`src/rtl/sha256_result_checker_sync_fifo.sv`:
```
// Synchronous first-word-fall-through FIFO with async active-low reset and
// synchronous clear. A pop in the same cycle frees the slot for a push when full.
module sync_fifo #(
  parameter int unsigned WIDTH = 32,
  parameter int unsigned DEPTH = 4
) (
  input  logic             clk,
  input  logic             arst_n,
  input  logic             clear_i,
  input  logic             push_i,
  input  logic             pop_i,
  input  logic [WIDTH-1:0] din_i,
  output logic [WIDTH-1:0] dout_o,
  output logic             full_o,
  output logic             empty_o
);

  localparam int unsigned AW = $clog2(DEPTH);

  logic [AW:0]      wr_ptr_q, wr_ptr_d;
  logic [AW:0]      rd_ptr_q, rd_ptr_d;
  logic [WIDTH-1:0] mem_q [DEPTH];
  logic             do_push, do_pop;

  // Status, accept decisions, pointer update and FWFT read data.
  always_comb begin
    empty_o  = (wr_ptr_q == rd_ptr_q);
    full_o   = (wr_ptr_q[AW] != rd_ptr_q[AW]) &&
               (wr_ptr_q[AW-1:0] == rd_ptr_q[AW-1:0]);
    do_pop   = pop_i && !empty_o && !clear_i;
    do_push  = push_i && (!full_o || do_pop) && !clear_i;
    wr_ptr_d = wr_ptr_q;
    rd_ptr_d = rd_ptr_q;
    if (clear_i) begin
      wr_ptr_d = '0;
      rd_ptr_d = '0;
    end else begin
      if (do_push) wr_ptr_d = wr_ptr_q + 1'b1;
      if (do_pop)  rd_ptr_d = rd_ptr_q + 1'b1;
    end
    dout_o = empty_o ? '0 : mem_q[rd_ptr_q[AW-1:0]];
  end

  // Pointer registers.
  always_ff @(posedge clk or negedge arst_n) begin
    if (!arst_n) begin
      wr_ptr_q <= '0;
      rd_ptr_q <= '0;
    end else begin
      wr_ptr_q <= wr_ptr_d;
      rd_ptr_q <= rd_ptr_d;
    end
  end

  // Storage array; contents are only visible through a non-empty read.
  always_ff @(posedge clk) begin
    if (do_push) mem_q[wr_ptr_q[AW-1:0]] <= din_i;
  end

endmodule

```
`config.mk`:
```
export PLATFORM = asap7
export DESIGN_NAME = sync_fifo
export DESIGN_NICKNAME = d
export VERILOG_FILES = /design/src/rtl/sha256_result_checker_sync_fifo.sv
export SDC_FILE = /design/constraint.sdc
export NUM_CORES = 1
export LEC_CHECK = 0
export ABC_AREA = 1
export ABC_CLOCK_PERIOD_IN_PS = 340
export BUFFER_PORTS_ARGS = -buffer_cell BUFx2_ASAP7_75t_R
export CORE_MARGIN = 0.5
export CORE_UTILIZATION = 60
export CORNER = BC
export DETAILED_ROUTE_END_ITERATION = 10
export HOLD_SLACK_MARGIN = 8.0
export PLACE_DENSITY = 0.78
export SLEW_MARGIN = 20
export SYNTH_ARGS = -nofsm -noshare
export SYNTH_HDL_FRONTEND = slang
export SYNTH_SLANG_ARGS = --single-unit
```
`constraint.sdc`:
```
# times in ps, capacitances in fF
create_clock -name clk -period 340 [get_ports clk]
set_clock_uncertainty 10 [all_clocks]
set_input_delay 68 -clock clk [delete_from_list [all_inputs] [get_ports clk]]
set_output_delay 68 -clock clk [all_outputs]
set_load 0.5 [all_outputs]
```
==> results of run 1 <==
worst min-delay path: stages:
cell   delay [ps]
BUFx2          10
BUFx2          11
BUFx2          19
state kept, by name (all words and copies together) (netlist names):
signal / flops
mem_q: 128
rd_ptr_q: 3
wr_ptr_q: 3
area by class of cell:
type | count | area, sq um | area share, %
multi-input cells | 586 | 73.7 | 53.7
flip-flops and latches | 134 | 39.6 | 28.9
repair buffers | 101 | 9.07 | 6.61
inverters | 140 | 6.20 | 4.52
clock buffers | 23 | 4.49 | 3.27
well taps | 108 | 3.15 | 2.29
clock inverters | 9 | 0.773 | 0.563
tie cells | 6 | 0.262 | 0.191
placed cells by master (no fill, tap or decap), types with 2 or more instances in the layout:
master,instances
INVx2,3
AO21x1,2
INVx1,136
BUFx24,2
DFFHQNx1,128
BUFx2,73
INVx3,4
DFFASRHQNx1,6
INVx5,2
NAND3x1,102
BUFx10,16
INVx4,4
XNOR2x2,4
NAND2x2,30
TIEHIx1,6
OAI21x1,133
BUFx8,2
OA21x2,161
BUFx12,3
AND2x2,3
XOR2x1,2
NOR2x1,10
BUFx6f,10
NAND2x1,104
NAND3x2,30
BUFx3,17
power groups by stage:
stage                     Sequential [uW]  Combinational (uW)  Clock (uW)
after global placement               1020                1110           0
after floorplan                      1010                 995           0
after CTS                            1000                1120         644
final                                1000                1120         642
after global routing                 1010                1170         662
after detailed placement             1020                1120           0
cells by family after synthesis:
kind of cell              after synthesis  share of synthesized area, %
AOI/OAI and AO/OA                     297                          24.8
buffers and inverters                 252                          12.8
DFF                                   134                          30.5
and+or+nand+nor                       282                          31.0
xor gates and xnor gates                7                         0.887
other                                   1                        0.0337
worst max path at each step:
stage | cells past startpoint | to | start | slack (ps)
6_report | 5 | dout_o[10] | rd_ptr_q[2] | 9
5_1_grt | 5 | dout_o[31] | rd_ptr_q[2] | 2
4_1_cts | 5 | dout_o[31] | wr_ptr_q[1] | 10
3_5_place_dp | 8 | mem_q[0][14] | rd_ptr_q[0] | 67
3_3_place_gp | 8 | mem_q[0][16] | rd_ptr_q[0] | 71
2_1_floorplan | 4 | dout_o[10] | rd_ptr_q[2] | 109
per-layer routing:
metal  vias up  routed length [microns]  share of wire (%)  track usage (%)
M1        3095                        -                  -                -
M2        4423                      892                 39             29.1
M3         409                     1140                 50             23.4
M4          55                      219                9.6             2.97
M5           0                       35                1.5             2.05
M6           0                        0                  0                0
M7           -                        0                  0                0
through the flow:
step / worst slack, ps / util [%] / cell area [sq um]
floorplan: 109 / - / 130
global placement: 70.9 / 61.7 / 132
detailed placement: 67.2 / 61.7 / 132
CTS: 9.83 / 64.2 / 137
global route: 2.29 / 64.3 / 137
finish: 8.73 / 64.3 / 137
what timing repair did:
action                                 4_1_cts  5_1_grt
resized for setup                            0        1
setup buffers                                0        2
setup endpoints to repair                    0       10
hold buffers                                 2        0
endpoints found under the hold margin        6        0
==> reports/qor.txt, run 1 <==
Die Span X - 15.7 microns
Area grow syn2layout - 5.69%
DPL Wire Length - 1380 microns
Cells on worst reg2reg path - 7
Startpoint types - flip-flop
Synth Register Bits - 134
Core region area - 213 sq um
Post-synth ARST share - 4.48%
Max Fclk - 3020 MHz
GRT overflow - 0
Initial DRC count - 140
DR pass1 iterations - 3
Clk slew on worst S/H paths - 13 ps
Minimum clock period - 331 ps
Synth cell types - 25
CP max-delay cell - DFFASRHQNx1
Hold crit path type - in2async
Critical path peak fanout - 23
VDD IR max - 6.38 mV
P_int - 1810 uW
Reg2reg end - wr_ptr_q[2]
Synth top area share - 28.7%
Clk pwr share - 23.2%
Crit share post-route - 97.4%
GP Congestion - 0.529
Port Buffers - 70
Vias in the first global route - 7404
Total power - 2760 uW
Max-slew violations - 0
Htree depth - 4
Die ar. - 247 sq um
P_leak - 0.0854 uW
CP peak stage delay - 54 ps
Leading area contributor after synthesis - DFFHQNx1
Antenna fix cells - 0
Setup-failing EPs final - 0
Largest net degree at the start of global routing - 69
Crit path cell chain - XNOR2x2, NAND3x1, BUFx3, OA21x2, BUFx2
Top delay family on crit path - flip-flops
Row cnt - 54
Total track usage - 11.8%
CTS tree - done
Share of cells above drive strength 1 - 36.8%
Die height - 15.7 microns
Mapped cell area - 130 sq um
Fin Setup TNS - 0 ps
WHS - 12.7 ps
Max_cap viols - 0
Routed vias - 7982
Inserted Clock Buffers - 17
Clock Latency Late Sink - 63 ps
Slew @ Worst Pin - 178 ps
Root Driver - BUFx4
Count leader, synth - OA21x2
Sequential cell fraction of total power - 36.2%
Seq/Total Area, Yosys - 30.5%
Syn Inst Count - 973
Post-DR wirelength/cell - 2.06 microns
Fin. Hold Viols - 0
Synth Area per Inst - 0.133 sq um
Starting Density - 60.9%
Switching Share - 34.5%
Crit end category - primary output
Worst rel slew slack - 44.4%
Drt total wl - 2280 microns
DRC - 0
Reg2Reg Setup Slack - 40 ps
Top-Level Pins - 71
WP data required - 262 ps
Combinational Power Share - 40.5%
Post-synth top cells - OA21x2 (161), INVx1 (140), OAI21x1 (133)
First-pass GRT wire length - 3670 microns
Area contributors post-synth - DFFHQNx1 (29%), OA21x2 (13%), NAND3x1 (13%)
Via/cell ratio - 7.21
Critical path class - reg2out
Reg2reg start - rd_ptr_q[0]
Status - finished, final reports clean
Post-synth top flop - DFFHQNx1
RSZ-0062 raised after global routing - false
Fill count - 1092
WP data arrival - 253 ps
Yosys warnings - 1
Fin nets - 1023
PwrDens - 20100 nW/um^2
Non-Filler Instances - 1107
Crit path buf inv count - 2
Psw - 953 uW
Max clock buf depth - 2
CTS sink count - 134
Placed cells - 1071
Number of routed nets with antenna violations - 0
(Power assumes the default switching activity.)
==> inputs of run 2 (changes only) <==
--- a/config.mk
+++ b/config.mk
@@ -6,14 +6,16 @@
 export NUM_CORES = 1
 export LEC_CHECK = 0
 export ABC_AREA = 1
-export ABC_CLOCK_PERIOD_IN_PS = 340
+export ABC_CLOCK_PERIOD_IN_PS = 320
 export BUFFER_PORTS_ARGS = -buffer_cell BUFx2_ASAP7_75t_R
-export CORE_MARGIN = 0.5
-export CORE_UTILIZATION = 60
+export CELL_PAD_IN_SITES_DETAIL_PLACEMENT = 0
+export CELL_PAD_IN_SITES_GLOBAL_PLACEMENT = 1
+export CORE_MARGIN = 1.5
+export CORE_UTILIZATION = 49
 export CORNER = BC
 export DETAILED_ROUTE_END_ITERATION = 10
 export HOLD_SLACK_MARGIN = 8.0
-export PLACE_DENSITY = 0.78
+export PLACE_DENSITY = 0.79
 export SLEW_MARGIN = 20
 export SYNTH_ARGS = -nofsm -noshare
 export SYNTH_HDL_FRONTEND = slang
==> constraint.sdc (replaced) <==
# times in ps, capacitances in fF
create_clock -name clk -period 320 [get_ports clk]
set_clock_uncertainty 10 [all_clocks]
set_input_delay 64 -clock clk [delete_from_list [all_inputs] [get_ports clk]]
set_output_delay 64 -clock clk [all_outputs]
set_load 0.5 [all_outputs]
==> run 2 against run 1 <==
  * Power is 8.3% higher
  * Clock-buffer cell count rose by 6
  * Cell area is 1.5% higher
  * Hold slack lost 0.92 ps
  * Cell count is 2.1% higher
  * First-iteration DRC count decreased by 26%
  * Critical path depth unchanged
  * Wire length is 4.8% higher
  * Global-route usage decreased by 3.8 points
  * Die area up 51%
==> reports/qor.txt, run 2 (synthesis results as in run 1) <==
Switching Share - 33.2% (-1.3 points)
Psw - 992 uW (+4.1%)
Critical path peak fanout - 19 (-17%)
Post-DR wirelength/cell - 2.12 microns (+2.7%)
Largest net degree at the start of global routing - 111 (+61%)
Inserted Clock Buffers - 17 (unchanged)
Top-Level Pins - 71 (unchanged)
Sequential cell fraction of total power - 35.6% (-0.6 points)
Clock Latency Late Sink - 63 ps (about the same)
WP data required - 246 ps (-16 ps)
P_int - 2000 uW (+11%)
Reg2Reg Setup Slack - 71 ps (+31 ps)
Critical path class - reg2out
Minimum clock period - 309 ps
Max Fclk - 3240 MHz
DR pass1 iterations - 4 (+1)
Antenna fix cells - 0 (unchanged)
Root Driver - BUFx4
VDD IR max - 6.94 mV (+8.8%)
Most common cell after layout, fill and taps aside - OA21x2
Fin Setup TNS - 0 ps (unchanged)
Crit path cell chain - XNOR2x2, NAND3x1, BUFx3, OA21x2, BUFx2
Startpoint types - flip-flop
GR Util M2 - 19.7% (-9.4 points)
CP peak stage delay - 57 ps (+3 ps)
Max_cap viols - 0 (unchanged)
Row cnt - 59 (+9.3%)
Die Span X - 19.3 microns (+23%)
GRT overflow - 0 (unchanged)
CP max-delay cell - DFFASRHQNx1
M3 Use GR - 15.6% (-7.8 points)
Max FFs per register - 128 (unchanged)
Vias in the first global route - 7189 (-2.9%)
GP Congestion - 0.525 (-0.62%)
Drt total wl - 2390 microns (+4.8%)
CTS sink count - 134 (unchanged)
Crit end category - primary output
M4 usage - 2.12% (-0.85 points)
Max clock buf depth - 2 (unchanged)
DPL Wire Length - 1510 microns (+9.8%)
Crit path buf inv count - 2 (unchanged)
First-pass GRT wire length - 3790 microns (+3.2%)
DRC - 0 (unchanged)
Worst rel slew slack - 58.9% (+15 points)
Top Usage Layer GRT - M2
P_leak - 0.0878 uW (+2.8%)
Number of routed nets with antenna violations - 0 (unchanged)
Combinational Power Share - 39.7% (-0.8 points)
Status - finished, final reports clean
PwrDens - 21500 nW/um^2 (+6.8%)
Routed vias - 7885 (-1.2%)
Total track usage - 8.02% (-3.8 points)
Die height - 19.3 microns (+23%)
Initial DRC count - 103 (-26%)
Slew @ Worst Pin - 132 ps (-46.4 ps)
Total power - 2990 uW (+8.3%)
Critical path depth in cells - 5 (unchanged)
Setup-failing EPs final - 0 (unchanged)
Cells on worst reg2reg path - 7 (unchanged)
WP data arrival - 235 ps (-18 ps)
Top delay family on crit path - flip-flops
Starting Density - 50.1% (-11 points)
Most frequent cells in the layout - OA21x2 (161), INVx1 (136), OAI21x1 (133)
Share of cells above drive strength 1 - 37.6% (+0.81 points)
Die ar. - 372 sq um (+51%)
CTS tree - done
Clk slew on worst S/H paths - 11 ps (-2 ps)
Port Buffers - 70 (unchanged)
Fin. Hold Viols - 0 (unchanged)
Crit share post-route - 96.6%
Area grow syn2layout - 7.25%
Core region area - 259 sq um (+21%)
Htree depth - 4 (unchanged)
Via/cell ratio - 6.98 (-3.2%)
Hold crit path type - in2reg
Max-slew violations - 0 (unchanged)
Fin nets - 1036 (+1.3%)
Worst hold path depth - 3
RSZ-0062 raised after global routing - false
Clk pwr share - 24.7% (+1.5 points)
==> run 2: power groups by stage <==
stage / clock, uW / sequential [uW] / combinational (uW)
final: 739 / 1060 / 1190
after global routing: 767 / 1070 / 1250
after CTS: 745 / 1070 / 1190
after detailed placement: 0 / 1090 / 1180
after global placement: 0 / 1090 / 1180
after floorplan: 0 / 1080 / 1060
==> run 2: what timing repair did <==
item                                    in CTS  in global routing
endpoints found under the setup margin      32                 32
hold buffers                                 2                  1
gates resized for setup                      5                  4
setup buffers                                1                 11
endpoints found under the hold margin        6                  2
==> run 2: final timing paths <==
kind	from	end
setup reg to reg	wr_ptr_q[2]	mem_q[1][13]
max in group asynchronous	arst_n	wr_ptr_q[2]
hold reg to reg	mem_q[2][20]	mem_q[2][20]
min in group asynchronous	arst_n	wr_ptr_q[1]
setup / recovery	rd_ptr_q[0]	dout_o[27]
hold / removal	clear_i	wr_ptr_q[2]
==> run 2: cell type report <==
| cell class | count | area (sq um) |
|---|---|---|
| fillers | 1369 | 120 |
| well taps | 118 | 3.44 |
| multi-input cells | 586 | 73.7 |
| clock inverters | 3 | 0.248 |
| repair buffers | 114 | 10.3 |
| clock buffers | 29 | 5.50 |
| flip-flops and latches | 134 | 39.6 |
| inverters | 140 | 6.18 |
| tie cells | 6 | 0.262 |
==> run 2: metrics by stage <==
step                instance area, sq um  setup slack, ps  hold slack (ps)  utilization, %  instances
CTS                                  138            0.417             9.78            53.4       1118
floorplan                            130             92.8             31.1               -        978
finish                               139             11.0             11.8            53.8       1130
detailed placement                   132             57.9             32.1            51.0       1083
global route                         139            0.560             8.74            53.8       1130
global placement                     132             57.5             31.7            51.0       1083
==> run 2: layer usage <==
layer | part of all wire [%] | wire (microns)
M7 | 0 | 0
M6 | 0 | 0
M4 | 7.4 | 176
M3 | 48 | 1150
M2 | 42 | 1010
M5 | 2.3 | 55
==> run 2: tightest hold or removal path, cell delays in order <==
cell and delay (ps):
BUFx2 14, OAI21x1 10, NAND2x1 5
==> inputs of run 3 (changes only) <==
--- a/config.mk
+++ b/config.mk
@@ -11,12 +11,12 @@
 export CELL_PAD_IN_SITES_DETAIL_PLACEMENT = 0
 export CELL_PAD_IN_SITES_GLOBAL_PLACEMENT = 1
 export CORE_MARGIN = 1.5
-export CORE_UTILIZATION = 49
+export CORE_UTILIZATION = 25
 export CORNER = BC
 export DETAILED_ROUTE_END_ITERATION = 10
 export HOLD_SLACK_MARGIN = 8.0
-export PLACE_DENSITY = 0.79
-export SLEW_MARGIN = 20
+export PLACE_DENSITY = 0.46
+export SLEW_MARGIN = 25
 export SYNTH_ARGS = -nofsm -noshare
 export SYNTH_HDL_FRONTEND = slang
 export SYNTH_SLANG_ARGS = --single-unit
==> run 3 against run 2 <==
  * Critical path depth up 1
  * Core utilization fell by 26 points
  * Sequential share of layout area fell by 0.85 points
  * Register-to-register slack got worse by 30 ps
  * Setup slack gained 1.1 ps
  * Cell area rose by 3.1%
  * Via count up 2.0%
  * Die area rose by 79%
  * Largest power group unchanged
==> reports/qor.txt, run 3 (synthesis results as in run 1) <==
Status - finished, final reports clean
Crit path from - rd_ptr_q[1]
Port Buffers - 70 (unchanged)
Psw - 1080 uW (+9.3%)
Share of cells above drive strength 1 - 38.1% (+0.44 points)
Fin util - 28.2% (-26 points)
Routed vias - 8039 (+2.0%)
M2 Wirelength - 1470 microns (+45%)
PwrDens - 23300 nW/um^2 (+8.5%)
Reg2Reg Setup Slack - 41 ps (-30 ps)
DR WL M4 - 154 microns (-13%)
Critical path capture point - dout_o[10]
Hold crit path type - in2async
Via/cell ratio - 6.80 (-2.5%)
Fill count - 2286 (+67%)
Post-DR wirelength/cell - 2.69 microns (+27%)
Clk pwr share - 31.8% (+7.1 points)
CP peak stage delay - 56 ps (-2 ps)
Largest net degree at the start of global routing - 39 (-65%)
Max Fclk - 3250 MHz (+0.35%)
Setup WS post-layout - 12.0 ps (+1.07 ps)
Starting Density - 25.5% (-25 points)
CP max-delay cell - DFFASRHQNx1
Fin. Hold Viols - 0 (unchanged)
CTS tree - done
Initial DRC count - 88 (-15%)
P_leak - 0.0906 uW (+3.1%)
Max_cap viols - 0 (unchanged)
Die height - 25.8 microns (+34%)
Reg2reg start - wr_ptr_q[2]
CTS sink count - 134 (unchanged)
Die Span X - 25.8 microns (+34%)
Crit share post-route - 96.2% (-0.33 points)
Number of routed nets with antenna violations - 0 (unchanged)
Core region area - 509 sq um (+97%)
Clock Latency Late Sink - 62 ps (-2 ps)
GP Congestion - 0.518 (-1.5%)
Most frequent cells in the layout - OA21x2 (161), INVx1 (136), OAI21x1 (133)
Total track usage - 5.88% (-2.1 points)
Vias in the first global route - 7471 (+3.9%)
Sequential cell fraction of total power - 31.8% (-3.8 points)
VDD IR max - 5.19 mV (-25%)
Most used cell, CP - OA21x2
Die ar. - 665 sq um (+79%)
Inserted Clock Buffers - 17 (unchanged)
P_int - 2260 uW (+13%)
Slew @ Worst Pin - 153 ps (+21.1 ps)
Drt total wl - 3180 microns (+33%)
Clk slew on worst S/H paths - 10 ps (-2 ps)
Top-Level Pins - 71 (unchanged)
Pre-CTS setup slack - 51.8 ps (-6.14 ps)
Top layer in use - M5
Max-slew violations - 0 (unchanged)
WP data arrival - 234 ps (about the same)
Crit path cell chain - INVx1, BUFx4f, OA21x2, OA21x2, OA21x2, BUFx2
Combinational Power Share - 36.4% (-3.3 points)
Max clock buf depth - 2 (unchanged)
Antenna fix cells - 0 (unchanged)
Row cnt - 83 (+41%)
Switching Share - 32.4% (-0.75 points)
Reg2reg end - mem_q[1][25]
DR pass1 iterations - 3 (-1)
Setup-failing EPs final - 0 (unchanged)
Max FFs per register - 128 (unchanged)
First-pass GRT wire length - 4680 microns (+24%)
Worst rel slew slack - 52.3% (-6.6 points)
Minimum clock period - 308 ps (-1.07 ps)
Root Driver - BUFx8
Crit end category - primary output
Area grow syn2layout - 10.6%
Critical path class - reg2out
GRT overflow - 0 (unchanged)
Critical path peak fanout - 20 (+1)
DRC - 0 (unchanged)
DPL Wire Length - 1970 microns (+31%)
Fin Setup TNS - 0 ps (unchanged)
WP data required - 246 ps (about the same)
Htree depth - 4 (unchanged)
M3 WL - 1470 microns (+28%)
Cells on worst reg2reg path - 7 (unchanged)
Most common cell after layout, fill and taps aside - OA21x2
RSZ-0062 raised after global routing - false
Startpoint types - flip-flop
Fin nets - 1040 (+0.39%)
[run 3: final cells by class]
| type | count | area, sq um | share of cell area [%] |
|---|---|---|---|
| clock buffer | 27 | 8.11 | 5.65 |
| clock inverter | 5 | 0.408 | 0.284 |
| inverter | 140 | 6.18 | 4.31 |
| multi-input combinational | 586 | 73.8 | 51.4 |
| sequential | 134 | 39.6 | 27.6 |
| tap | 166 | 4.84 | 3.37 |
| tie | 6 | 0.262 | 0.183 |
| timing repair buffer | 118 | 10.4 | 7.21 |
[run 3: what timing repair did]
| action | 4_1_cts | 5_1_grt |
|---|---|---|
| hold buffers | 2 | 0 |
| resized for setup | 1 | 6 |
| setup buffers | 0 | 3 |
| endpoints found under the hold margin | 6 | 0 |
| endpoints found under the setup margin | 18 | 32 |
[run 3: how the worst min path moves through the flow]
stage	from	end	slack, ps	cells after the start
5_1_grt	arst_n	rd_ptr_q[2]	9	3
2_1_floorplan	mem_q[0][0]	mem_q[0][0]	31	3
6_report	arst_n	rd_ptr_q[2]	11	3
3_3_place_gp	mem_q[2][14]	mem_q[2][14]	32	3
4_1_cts	clear_i	wr_ptr_q[2]	11	3
3_5_place_dp	mem_q[2][3]	mem_q[2][3]	32	3
[run 3: layer usage]
layer	track usage, %	vias up
M1	-	3131
M2	14.4	4643
M5	1.65	0
M7	0	-
M3	10.9	207
M6	0	0
M4	1.74	58
[run 3: metrics by stage]
step	cells	hold WS [ps]	total power, uW	cell area (sq um)
detailed placement	1145	31.9	2320	135
floorplan	978	31.1	2130	130
finish	1182	10.9	3340	144
global route	1182	9.06	3470	144
CTS	1179	11.0	3380	143
global placement	1145	31.9	2320	135
[run 3: power by group through the flow]
stage / Combinational (uW) / Sequential (uW) / Clock (uW)
2_1_floorplan: 1060 / 1080 / 0
3_3_place_gp: 1230 / 1080 / 0
3_5_place_dp: 1230 / 1080 / 0
4_1_cts: 1240 / 1070 / 1080
5_1_grt: 1300 / 1070 / 1100
6_report: 1220 / 1060 / 1060
[run 3: critical path, delay by kind of cell (launching register included)]
kind | cells | cell delay [ps]
compound gates | 3 | 51
buf+inv | 3 | 57
flops | 1 | 56
